$ cat config.mk
export PLATFORM = ihp-sg13g2
export DESIGN_NAME = draw_letters_flat
export DESIGN_NICKNAME = d
export VERILOG_FILES = /design/src/rtl/draw_letters_pkg.sv /design/src/rtl/draw_letters_if.sv /design/src/rtl/draw_letters_label_blink.sv /design/src/rtl/draw_letters.sv /design/src/flat_wrapper.sv
export SDC_FILE = /design/constraint.sdc
export NUM_CORES = 1
export LEC_CHECK = 0
export BUFFER_PORTS_ARGS = -buffer_cell sg13g2_buf_2
export CAP_MARGIN = 10
export CORE_AREA = 18 18 150 179
export DETAILED_ROUTE_END_ITERATION = 16
export DIE_AREA = 0 0 168 197
export PLACE_DENSITY_LB_ADDON = 0.2
export SYNTH_ARGS = -nofsm -noshare
export SYNTH_HDL_FRONTEND = slang
export SYNTH_SLANG_ARGS = --single-unit
$ cat constraint.sdc
create_clock -name clk -period 1.6 [get_ports clk]
set_clock_uncertainty 0.2 [all_clocks]
set_input_delay 0.32 -clock clk [delete_from_list [all_inputs] [get_ports clk]]
set_output_delay 0.32 -clock clk [all_outputs]
set_load 0.05 [all_outputs]
$ cat src/rtl/draw_letters_pkg.sv
// draw_letters shared types and board-label geometry.
// Colours, coordinates and pipeline bundles for the label overlay.
package draw_letters_pkg;

  localparam logic [10:0] BOARD_X0   = 11'd256;
  localparam logic [10:0] BOARD_X1   = 11'd768;
  localparam logic [10:0] BOARD_Y0   = 11'd128;
  localparam logic [10:0] BOARD_Y1   = 11'd640;
  localparam logic [10:0] LBL_TOP_Y0 = 11'd104;
  localparam logic [10:0] LBL_BOT_Y0 = 11'd648;
  localparam logic [10:0] LBL_L_X0   = 11'd236;
  localparam logic [10:0] LBL_R_X0   = 11'd780;
  localparam logic [10:0] GLYPH_W    = 11'd8;
  localparam logic [10:0] GLYPH_H    = 11'd16;
  localparam logic [10:0] SQ         = 11'd64;

  // glyph placement inside its 64-pixel square
  localparam logic [10:0] GLYPH_XOFF = (SQ - GLYPH_W) >> 1;
  localparam logic [10:0] GLYPH_YOFF = (SQ - GLYPH_H) >> 1;

  localparam logic [11:0] LETTER_RGB_DEF = 12'hFFF;
  localparam logic [11:0] HL_RGB_DEF     = 12'hFC0;

  typedef enum logic {
    BLINK_OFF = 1'b0,
    BLINK_ON  = 1'b1
  } blink_e;

  typedef struct packed {
    logic [10:0] hcount;
    logic [10:0] vcount;
    logic        hsync;
    logic        vsync;
    logic        hblnk;
    logic        vblnk;
    logic [11:0] rgb;
  } vga_t;

  typedef struct packed {
    vga_t       vga;
    logic       file;
    logic       rank;
    logic [2:0] col;
    logic [2:0] idx;
  } lbl_t;

endpackage

$ cat src/rtl/draw_letters_if.sv
// VGA timing/pixel stream between drawing stages.
// master drives the stream, slave consumes it.
interface vga_if;
  logic [10:0] hcount;
  logic [10:0] vcount;
  logic        hsync;
  logic        vsync;
  logic        hblnk;
  logic        vblnk;
  logic [11:0] rgb;

  modport master (
    output hcount, vcount, hsync, vsync,
    output hblnk, vblnk, rgb
  );

  modport slave (
    input hcount, vcount, hsync, vsync,
    input hblnk, vblnk, rgb
  );
endinterface

$ cat src/rtl/draw_letters_label_blink.sv
// Frame counter and ON/OFF blink state for the label highlight.
// Toggles every BLINK_FRAMES frame ticks; resets into ON.
module label_blink
  import draw_letters_pkg::*;
#(
  parameter int BLINK_FRAMES = 30
) (
  input  logic clk,
  input  logic rst_n,
  input  logic frame_tick,
  output logic blink_on
);

  localparam logic [7:0] LAST = 8'(BLINK_FRAMES - 1);

  blink_e     state_q, state_d;
  logic [7:0] frame_cnt_q, frame_cnt_d;

  // state and frame counter registers
  always_ff @(posedge clk or negedge rst_n) begin
    if (!rst_n) begin
      state_q     <= BLINK_ON;
      frame_cnt_q <= 8'd0;
    end else begin
      state_q     <= state_d;
      frame_cnt_q <= frame_cnt_d;
    end
  end

  // advance count per frame, flip phase at the last frame
  always_comb begin
    state_d     = state_q;
    frame_cnt_d = frame_cnt_q;
    if (frame_tick) begin
      if (frame_cnt_q == LAST) begin
        frame_cnt_d = 8'd0;
        state_d = (state_q == BLINK_ON) ?
                  BLINK_OFF : BLINK_ON;
      end else begin
        frame_cnt_d = frame_cnt_q + 8'd1;
      end
    end
  end

  // phase output
  always_comb begin
    blink_on = (state_q == BLINK_ON);
  end

endmodule

$ cat src/rtl/draw_letters.sv
// Overlays file A-H / rank 1-8 labels on the VGA stream.
// Two-stage pipeline; selected labels highlight with blink.
module draw_letters
  import draw_letters_pkg::*;
#(
  parameter logic [11:0] LETTER_RGB = LETTER_RGB_DEF,
  parameter logic [11:0] HL_RGB = HL_RGB_DEF,
  parameter int BLINK_FRAMES = 30,
  parameter bit BLINK_EN = 1'b1
) (
  input  logic       clk,
  input  logic       rst_n,
  input  logic [7:0] char_pixels,
  input  logic [2:0] sel_file,
  input  logic [2:0] sel_rank,
  input  logic       sel_valid,
  vga_if.slave       vga_in,
  vga_if.master      vga_out
);

  logic [10:0] hc, vc;
  logic        hm_ok, vm_ok;
  logic        fy_ok, rl_ok, rr_ok;
  logic        in_file, in_rank;
  lbl_t        s1_d, s1_q;
  vga_t        out_d, out_q;
  logic [2:0]  bit_sel;
  logic        px, draw, hit, hl, blank;
  logic        frame_tick, blink_on;

  assign hc = vga_in.hcount;
  assign vc = vga_in.vcount;

  // stage 0: label region decode on the incoming stream
  always_comb begin
    hm_ok = ({5'd0, hc[5:0]} >= GLYPH_XOFF) &&
            ({5'd0, hc[5:0]} < GLYPH_XOFF + GLYPH_W);
    vm_ok = ({5'd0, vc[5:0]} >= GLYPH_YOFF) &&
            ({5'd0, vc[5:0]} < GLYPH_YOFF + GLYPH_H);
    fy_ok = (vc >= LBL_TOP_Y0 &&
             vc < LBL_TOP_Y0 + GLYPH_H) ||
            (vc >= LBL_BOT_Y0 &&
             vc < LBL_BOT_Y0 + GLYPH_H);
    rl_ok = hc >= LBL_L_X0 &&
            hc < LBL_L_X0 + GLYPH_W;
    rr_ok = hc >= LBL_R_X0 &&
            hc < LBL_R_X0 + GLYPH_W;
    in_file = hc >= BOARD_X0 && hc < BOARD_X1 &&
              hm_ok && fy_ok;
    in_rank = vc >= BOARD_Y0 && vc < BOARD_Y1 &&
              vm_ok && (rl_ok || rr_ok);

    s1_d.vga.hcount = vga_in.hcount;
    s1_d.vga.vcount = vga_in.vcount;
    s1_d.vga.hsync  = vga_in.hsync;
    s1_d.vga.vsync  = vga_in.vsync;
    s1_d.vga.hblnk  = vga_in.hblnk;
    s1_d.vga.vblnk  = vga_in.vblnk;
    s1_d.vga.rgb    = vga_in.rgb;
    s1_d.file = in_file;
    s1_d.rank = in_rank;
    s1_d.col  = 3'd0;
    s1_d.idx  = 3'd0;
    unique case (1'b1)
      in_file: begin
        s1_d.col = hc[2:0] - GLYPH_XOFF[2:0];
        s1_d.idx = hc[8:6] - BOARD_X0[8:6];
      end
      in_rank: begin
        s1_d.col = rl_ok ?
                   hc[2:0] - LBL_L_X0[2:0] :
                   hc[2:0] - LBL_R_X0[2:0];
        s1_d.idx = 3'd7 -
                   (vc[8:6] - BOARD_Y0[8:6]);
      end
      default: ;
    endcase
  end

  // stage 1 register, aligned with char_pixels
  always_ff @(posedge clk or negedge rst_n) begin
    if (!rst_n) s1_q <= '0;
    else        s1_q <= s1_d;
  end

  assign frame_tick = (s1_q.vga.hcount == 11'd0) &&
                      (s1_q.vga.vcount == 11'd0);

  label_blink #(
    .BLINK_FRAMES (BLINK_FRAMES)
  ) u_blink (
    .clk        (clk),
    .rst_n      (rst_n),
    .frame_tick (frame_tick),
    .blink_on   (blink_on)
  );

  // stage 1: glyph pixel pick and colour select
  always_comb begin
    bit_sel = 3'd7 - s1_q.col;
    px      = char_pixels[bit_sel];
    draw    = (s1_q.file | s1_q.rank) & px;
    hit     = sel_valid &
              ((s1_q.file & (s1_q.idx == sel_file)) |
               (s1_q.rank & (s1_q.idx == sel_rank)));
    hl      = hit & (blink_on | !BLINK_EN);
    blank   = s1_q.vga.hblnk | s1_q.vga.vblnk;
    out_d   = s1_q.vga;
    unique case (1'b1)
      blank | !draw:       out_d.rgb = s1_q.vga.rgb;
      !blank & draw & hl:  out_d.rgb = HL_RGB;
      !blank & draw & !hl: out_d.rgb = LETTER_RGB;
      default:             out_d.rgb = s1_q.vga.rgb;
    endcase
  end

  // stage 2 output register
  always_ff @(posedge clk or negedge rst_n) begin
    if (!rst_n) out_q <= '0;
    else        out_q <= out_d;
  end

  assign vga_out.hcount = out_q.hcount;
  assign vga_out.vcount = out_q.vcount;
  assign vga_out.hsync  = out_q.hsync;
  assign vga_out.vsync  = out_q.vsync;
  assign vga_out.hblnk  = out_q.hblnk;
  assign vga_out.vblnk  = out_q.vblnk;
  assign vga_out.rgb    = out_q.rgb;

endmodule

$ cat src/flat_wrapper.sv
// flat-port wrapper written by rule: the top's interface ports become plain ports
module draw_letters_flat import draw_letters_pkg::*;
#(
  parameter logic [11:0] LETTER_RGB = LETTER_RGB_DEF,
  parameter logic [11:0] HL_RGB = HL_RGB_DEF,
  parameter int BLINK_FRAMES = 30,
  parameter bit BLINK_EN = 1'b1
)
  (clk, rst_n, char_pixels, sel_file, sel_rank, sel_valid, vga_in_hcount, vga_in_vcount, vga_in_hsync, vga_in_vsync, vga_in_hblnk, vga_in_vblnk, vga_in_rgb, vga_out_hcount, vga_out_vcount, vga_out_hsync, vga_out_vsync, vga_out_hblnk, vga_out_vblnk, vga_out_rgb);
  vga_if vga_in_i ();
  vga_if vga_out_i ();
  input  logic clk;
  input  logic rst_n;
  input  logic [7:0] char_pixels;
  input  logic [2:0] sel_file;
  input  logic [2:0] sel_rank;
  input  logic sel_valid;
  input wire logic [$bits(vga_in_i.hcount)-1:0] vga_in_hcount;
  input wire logic [$bits(vga_in_i.vcount)-1:0] vga_in_vcount;
  input wire logic [$bits(vga_in_i.hsync)-1:0] vga_in_hsync;
  input wire logic [$bits(vga_in_i.vsync)-1:0] vga_in_vsync;
  input wire logic [$bits(vga_in_i.hblnk)-1:0] vga_in_hblnk;
  input wire logic [$bits(vga_in_i.vblnk)-1:0] vga_in_vblnk;
  input wire logic [$bits(vga_in_i.rgb)-1:0] vga_in_rgb;
  output wire logic [$bits(vga_out_i.hcount)-1:0] vga_out_hcount;
  output wire logic [$bits(vga_out_i.vcount)-1:0] vga_out_vcount;
  output wire logic [$bits(vga_out_i.hsync)-1:0] vga_out_hsync;
  output wire logic [$bits(vga_out_i.vsync)-1:0] vga_out_vsync;
  output wire logic [$bits(vga_out_i.hblnk)-1:0] vga_out_hblnk;
  output wire logic [$bits(vga_out_i.vblnk)-1:0] vga_out_vblnk;
  output wire logic [$bits(vga_out_i.rgb)-1:0] vga_out_rgb;
  assign vga_in_i.hcount = vga_in_hcount;
  assign vga_in_i.vcount = vga_in_vcount;
  assign vga_in_i.hsync = vga_in_hsync;
  assign vga_in_i.vsync = vga_in_vsync;
  assign vga_in_i.hblnk = vga_in_hblnk;
  assign vga_in_i.vblnk = vga_in_vblnk;
  assign vga_in_i.rgb = vga_in_rgb;
  assign vga_out_hcount = vga_out_i.hcount;
  assign vga_out_vcount = vga_out_i.vcount;
  assign vga_out_hsync = vga_out_i.hsync;
  assign vga_out_vsync = vga_out_i.vsync;
  assign vga_out_hblnk = vga_out_i.hblnk;
  assign vga_out_vblnk = vga_out_i.vblnk;
  assign vga_out_rgb = vga_out_i.rgb;
  draw_letters #(.LETTER_RGB(LETTER_RGB), .HL_RGB(HL_RGB), .BLINK_FRAMES(BLINK_FRAMES), .BLINK_EN(BLINK_EN)) u_core (.clk(clk), .rst_n(rst_n), .char_pixels(char_pixels), .sel_file(sel_file), .sel_rank(sel_rank), .sel_valid(sel_valid), .vga_in(vga_in_i), .vga_out(vga_out_i));
endmodule
==> results.txt, run 1 <==
Pwr dens: 684 nW/um^2
CTS Buffer Depth: 2
# Taps: 0
Crit path launch: vga_in_hcount[2]
Reg2reg start: u_core.s1_q[5]$_DFF_PN0_
Crit. End Element: flop
RSZ-0062 raised after global routing: false
Antenna Nets Post-Route: 0
Clock sinks: 93
Minimum clock period: 1530 ps
DR iter-0 viols: 74
Clock share of power: 38.1%
Gr usage total: 4.74%
Post-synthesis sequential area ratio: 77.4%
Hold Vio Cnt, Final: 0
Crit path arrival time: 1490 ps
Chip width: 168 microns
Skew-Pair Late Insertion Delay: 290 ps
Peak supply drop: 6580 uV
Final WL: 11100 microns
Post-Syn Nets: 279
Critical path fanouts, max: 7
Setup TNS Final: 0 ps
Postcts setup bufs: 0
Initial antenna violation count: 0
Setup violators final: 0
Share of layout cells above drive strength 1: 32.0%
Slew headroom: 89.7%
Final Cycle Share: 95.7%
R2r setup slk: 220 ps
Die height: 197 microns
DIE AREA: 33100 sq um
Fmax: 653 MHz
N_diodes: 0
Port Buffers: 92
Rows: 42
Grt ovf: 0
Failing checks: max-fanout violations
Main synth FF type: dfrbpq_1
Static Leak: 852 nW
Max cap viols: 0
Hold path start: u_core.out_d[34]$_DFF_PN0_
RePlAce Congestion: 0.493
Pin count of the biggest net entering global routing: 17
DR DRC count: 0
Least-Margin Pin Slew: 257 ps
Run status: finished with violations
Cells after synthesis: 224
Yosys cell types: 29
Post-Syn Area: 5890 sq um
Combinational Power Share: 5.5%
H-Tree Depth: 4
DR vias: 2093
Clk root buf: buf_8
Crit Path Category: primary input to flop
CTS tree: built
First-pass iteration count of the detailed router: 4
Area growth from synthesis to layout: 40.6%
Clock-pin slew on the worst setup and hold paths: 30 ps
Hold Crit Class: flop to flop
Sequential Power Share: 56.4%
Critical Path RT: 1560 ps
Fin. max-slew vios: 0
Synth top area share: 77.4%
Vias in the first global route: 2283
Routed WL per cell: 28.4 microns
Main area contributors after synthesis: dfrbpq_1 77%, xnor2_1 3.5%, a21oi_1 2.2%, nand2b_1 1.5%, o21ai_1 1.5%
Metal4 WL: 272 microns
CORE AREA: 20900 sq um
Syn. warnings: 1
Metal2 WL: 6620 microns
Internal power component: 4.81 mW
Starting Density: 28.2%
DP Wirelength: 8720 microns
Max-fanout violation count: 1
Post-layout net count: 445
Avg Vias per Cell: 5.35
Dominant cell type by area after synthesis: dfrbpq_1
Final Util: 39.7%
Switch Pwr: 0.851 mW
IO Count: 93
Routed wl Metal3: 4200 microns
Mean Syn Cell Area: 26.3 sq um
CTS Buf Count: 17
Worst hold margin: 5.99 ps
CP Launch Type: primary input
Register bit count reported by yosys: 93
Switching portion of total power: 15.0%
First-pass GRT wire length: 16700 microns
## final timing paths
| kind | to | depth (start not counted) |
|---|---|---|
| worst max-delay path | u_core.s1_q[2]$_DFF_PN0_ | 7 |
| worst min-delay path | u_core.vga_out.hcount[7]$_DFF_PN0_ | 0 |
| worst max register to register | u_core.vga_out.rgb[7]$_DFF_PN0_ | 6 |
| worst min register to register | u_core.vga_out.hcount[7]$_DFF_PN0_ | 0 |
| max in group asynchronous | u_core.vga_out.vsync$_DFF_PN0_ | 3 |
| min in group asynchronous | u_core.out_d[22]$_DFF_PN0_ | 1 |
## metrics by stage
step,total power [mW],worst slack (ps),instances,instance area [sq um]
floorplan,3.32,326,224,5890
detailed placement,3.47,117,331,6860
finish,5.67,68.1,391,8280
global route,5.82,0.102,391,8280
CTS,5.72,67.1,391,8280
global placement,3.47,137,331,6860
## state kept, by name, summed over array words and instances, names as in the netlist, 8 cells and up
signal	flops
u_core.u_blink.frame_cnt_q	8
u_core.vga_out.vcount	11
u_core.out_d	26
u_core.vga_out.rgb	12
u_core.s1_q	20
u_core.vga_out.hcount	11
## kinds of logic (layout without fill, tap and decap cells)
family,Yosys count,in the layout,share of synthesized area [%]
flip-flops,93,93,77.4
AND/OR/NAND/NOR,66,66,11.6
AO/OA/AOI/OAI,28,28,4.53
buffers and inverters,19,186,1.91
XOR/XNOR,16,16,3.94
multiplexers,2,2,0.616
## power groups by stage
| stage | Combinational, mW | Sequential [mW] | Clock, mW |
|---|---|---|---|
| final | 0.311 | 3.19 | 2.16 |
| after global routing | 0.333 | 3.20 | 2.29 |
| after CTS | 0.316 | 3.20 | 2.21 |
| after detailed placement | 0.255 | 3.22 | 0 |
| after global placement | 0.253 | 3.22 | 0 |
| after floorplan | 0.0297 | 3.29 | 0 |
## routing by layer
metal	vias up	global-route usage, %	share of wire, %
Metal5	-	0	0
Metal4	0	0	2.5
Metal3	20	6.46	38
Metal2	902	13.4	60
Metal1	1171	-	-
## cell type report
cell class	count	area [sq um]
Fill cell	1269	12600
Sequential cell	93	4560
Timing Repair Buffer	150	1650
Multi-Input combinational cell	112	1220
Clock buffer	17	749
Inverter	16	88.9
Clock inverter	3	16.3
## placed cells by master, fill, tap and decap left out, drive strengths merged, types with 2 or more instances in the layout
cell and count:
mux2 2, o21ai 10, buf 127, inv 19
nand4 6, nor2 8, a22oi 2, or4 3
nor2b 4, xnor2 14, nand3 6, and2 5
dfrbpq 93, xor2 2, dlygate4sd3 40, nor3 6
nand2b 10, nand2 6, a21oi 14, nor4 8
## worst max-delay path, stage by stage
cell and delay (ps):
dlygate4sd3_1 360, buf_2 110, nor2b_1 80, nor3_1 110, a22oi_1 90, or4_1 300
o21ai_1 120
## synthesized netlist by cell type (5+ instances only)
cell type,n
nand2b_1,10
nand3_1,6
and2_1,5
o21ai_1,10
nand4_1,6
nand2_1,6
nor3_1,5
dfrbpq_1,93
inv_1,15
a21oi_1,14
nor2_1,8
xnor2_1,14
## timing repair
action	CTS	global route
hold buffers	40	0
hold endpoints to repair	42	0
endpoints found under the setup margin	0	2
resized for setup	0	1
(Power assumes the default switching activity.)
==> inputs of run 2 (changes only) <==
--- a/config.mk
+++ b/config.mk
@@ -7,9 +7,9 @@
 export LEC_CHECK = 0
 export BUFFER_PORTS_ARGS = -buffer_cell sg13g2_buf_2
 export CAP_MARGIN = 10
-export CORE_AREA = 18 18 150 179
+export CORE_AREA = 18 18 157 187
 export DETAILED_ROUTE_END_ITERATION = 16
-export DIE_AREA = 0 0 168 197
+export DIE_AREA = 0 0 175 205
 export PLACE_DENSITY_LB_ADDON = 0.2
 export SYNTH_ARGS = -nofsm -noshare
 export SYNTH_HDL_FRONTEND = slang
==> results.txt, run 2 (same netlist as run 1, synthesis figures left out) <==
Crit-path leading delay family: buffers and inverters
DP Wirelength: 8920 microns (+2.3%)
Post-DP Area: 6840 sq um (-0.24%)
Static Leak: 987 nW (+16%)
Hold Crit Class: flop to flop
Post-layout net count: 445 (unchanged)
Rows: 44 (+4.8%)
Fin. max-slew vios: 0 (unchanged)
Max reg flops: 26 (unchanged)
Skew-Pair Late Insertion Delay: 290 ps (about the same)
RSZ-0062 raised after global routing: false
Commonest non-fill, non-tap cell in the layout: buf_2
Fmax: 659 MHz (+0.97%)
Most frequent cells in the layout: 99 x buf_2, 93 x dfrbpq_1, 40 x dlygate4sd3_1
Minimum clock period: 1520 ps (-14.7 ps)
Antenna Nets Post-Route: 0 (unchanged)
RePlAce Congestion: 0.495 (+0.39%)
First-pass GRT wire length: 16800 microns (+0.30%)
Pin count of the biggest net entering global routing: 17 (unchanged)
Max-fanout violation count: 1 (unchanged)
Clock sinks: 93 (unchanged)
Routed wl Metal3: 4510 microns (+7.4%)
Failing checks: max-fanout violations
Share of layout cells above drive strength 1: 32.2% (+0.26 points)
Slew headroom: 89.5% (-0.21 points)
Final WL: 11300 microns (+1.9%)
Crit Path Category: primary input to flop
Clock-pin slew on the worst setup and hold paths: 30 ps (about the same)
Top Layer Used: Metal4
Critical path's slowest cell: dlygate4sd3_1
Port Buffers: 92 (unchanged)
Critical path fanouts, max: 7 (unchanged)
First-pass iteration count of the detailed router: 4 (unchanged)
Grt ovf: 0 (unchanged)
DR DRC count: 0 (unchanged)
DIE AREA: 35900 sq um (+8.4%)
Vias in the first global route: 2284 (+0.044%)
Area growth from synthesis to layout: 40.9%
Least-Margin Pin Slew: 262 ps (+5.23 ps)
Crit path arrival time: 1470 ps (-20 ps)
IO Count: 93 (unchanged)
Pwr dens: 685 nW/um^2 (+0.11%)
Routed WL per cell: 28.9 microns (+1.9%)
CORE AREA: 23100 sq um (+10%)
Starting Density: 25.5% (-2.7 points)
Critical Path RT: 1550 ps (about the same)
Crit. End Element: flop
Hold Vio Cnt, Final: 0 (unchanged)
CTS Buf Count: 17 (unchanged)
Die height: 205 microns (+4.1%)
N_diodes: 0 (unchanged)
CTS tree: built
DR vias: 2122 (+1.4%)
Clk root buf: buf_8
Setup violators final: 0 (unchanged)
Worst path bufs/invs: 3 (+1)
# Taps: 0 (unchanged)
Chip width: 175 microns (+4.2%)
Final instance area: 8300 sq um (+0.20%)
Setup TNS Final: 0 ps (unchanged)
CP Launch Type: primary input
R2r setup slk: 150 ps (-70 ps)
Metal2 WL: 6780 microns (+2.3%)
Peak supply drop: 19700 uV (+200%)
CP peak stage delay: 360 ps (about the same)
Gr usage total: 4.42% (-0.33 points)
Avg Vias per Cell: 5.43 (+1.4%)
Initial antenna violation count: 0 (unchanged)
Run status: finished with violations
Final Cycle Share: 94.8% (-0.92 points)
Max cap viols: 0 (unchanged)
CTS Buffer Depth: 2 (unchanged)
CP cell instances: dlygate4sd3_1 -> buf_2 -> nor2b_1 -> nor3_1 -> a22oi_1 -> or4_1 -> buf_4 -> o21ai_1
H-Tree Depth: 4 (unchanged)
DR iter-0 viols: 81 (+9.5%)
Metal4 WL: 15 microns (-94%)
run 2: timing repair:
action / CTS / global route
resized for setup: 0 / 1
setup endpoints to repair: 0 / 6
hold buffers: 40 / 0
setup buffers: 0 / 2
hold endpoints to repair: 43 / 0
run 2: per-stage QoR:
step	power (mW)	setup slack [ps]	utilization, %	hold WS, ps	instances
6_report	5.68	82.8	36.0	5.47	391
4_1_cts	5.73	26.7	35.8	5.98	389
5_1_grt	5.83	26.9	36.0	10.7	391
3_5_place_dp	3.47	108	29.7	-15.8	329
2_1_floorplan	3.32	326	-	-16.4	224
3_3_place_gp	3.47	125	29.6	-14.3	328
run 2: path summary, 6_finish.rpt:
kind                                            startpoint                                   endpoint  depth (start not counted)
worst max-delay path                      vga_in_hcount[2]                   u_core.s1_q[2]$_DFF_PN0_                          8
max in group asynchronous                            rst_n                 u_core.out_d[28]$_DFF_PN0_                          4
worst max register to register  u_core.out_d[18]$_DFF_PN0_  u_core.u_blink.frame_cnt_q[7]$_DFFE_PN0P_                          5
min in group asynchronous                            rst_n                   u_core.s1_q[7]$_DFF_PN0_                          1
worst min register to register  u_core.out_d[32]$_DFF_PN0_         u_core.vga_out.hcount[5]$_DFF_PN0_                          0
worst min-delay path            u_core.out_d[32]$_DFF_PN0_         u_core.vga_out.hcount[5]$_DFF_PN0_                          0
run 2: worst register-to-register path, stage by stage, from the launching register on:
cell and delay (ps):
dfrbpq_1 180, nor4_2 220, nand4_1 230, nor3_2 210
nand4_1 170, xnor2_1 110
run 2: cell type report:
type                    count  area [sq um]
multi-input cells         112          1230
clock buffers              17           749
flip-flops and latches     93          4560
repair buffers            150          1650
inverters                  16          88.9
clock inverters             3          16.3
fillers                  1442         14800
run 2: routing by layer:
| layer | up-vias | global-route usage [%] |
|---|---|---|
| Metal5 | - | 0 |
| Metal1 | 1173 | - |
| Metal3 | 8 | 6.39 |
| Metal2 | 941 | 12.0 |
| Metal4 | 0 | 0 |
run 2: power by group:
part           internal, mW  switching (mW)
clock                  1.50           0.678
sequential             3.17          0.0196
combinational         0.140           0.172
total                  4.81           0.870
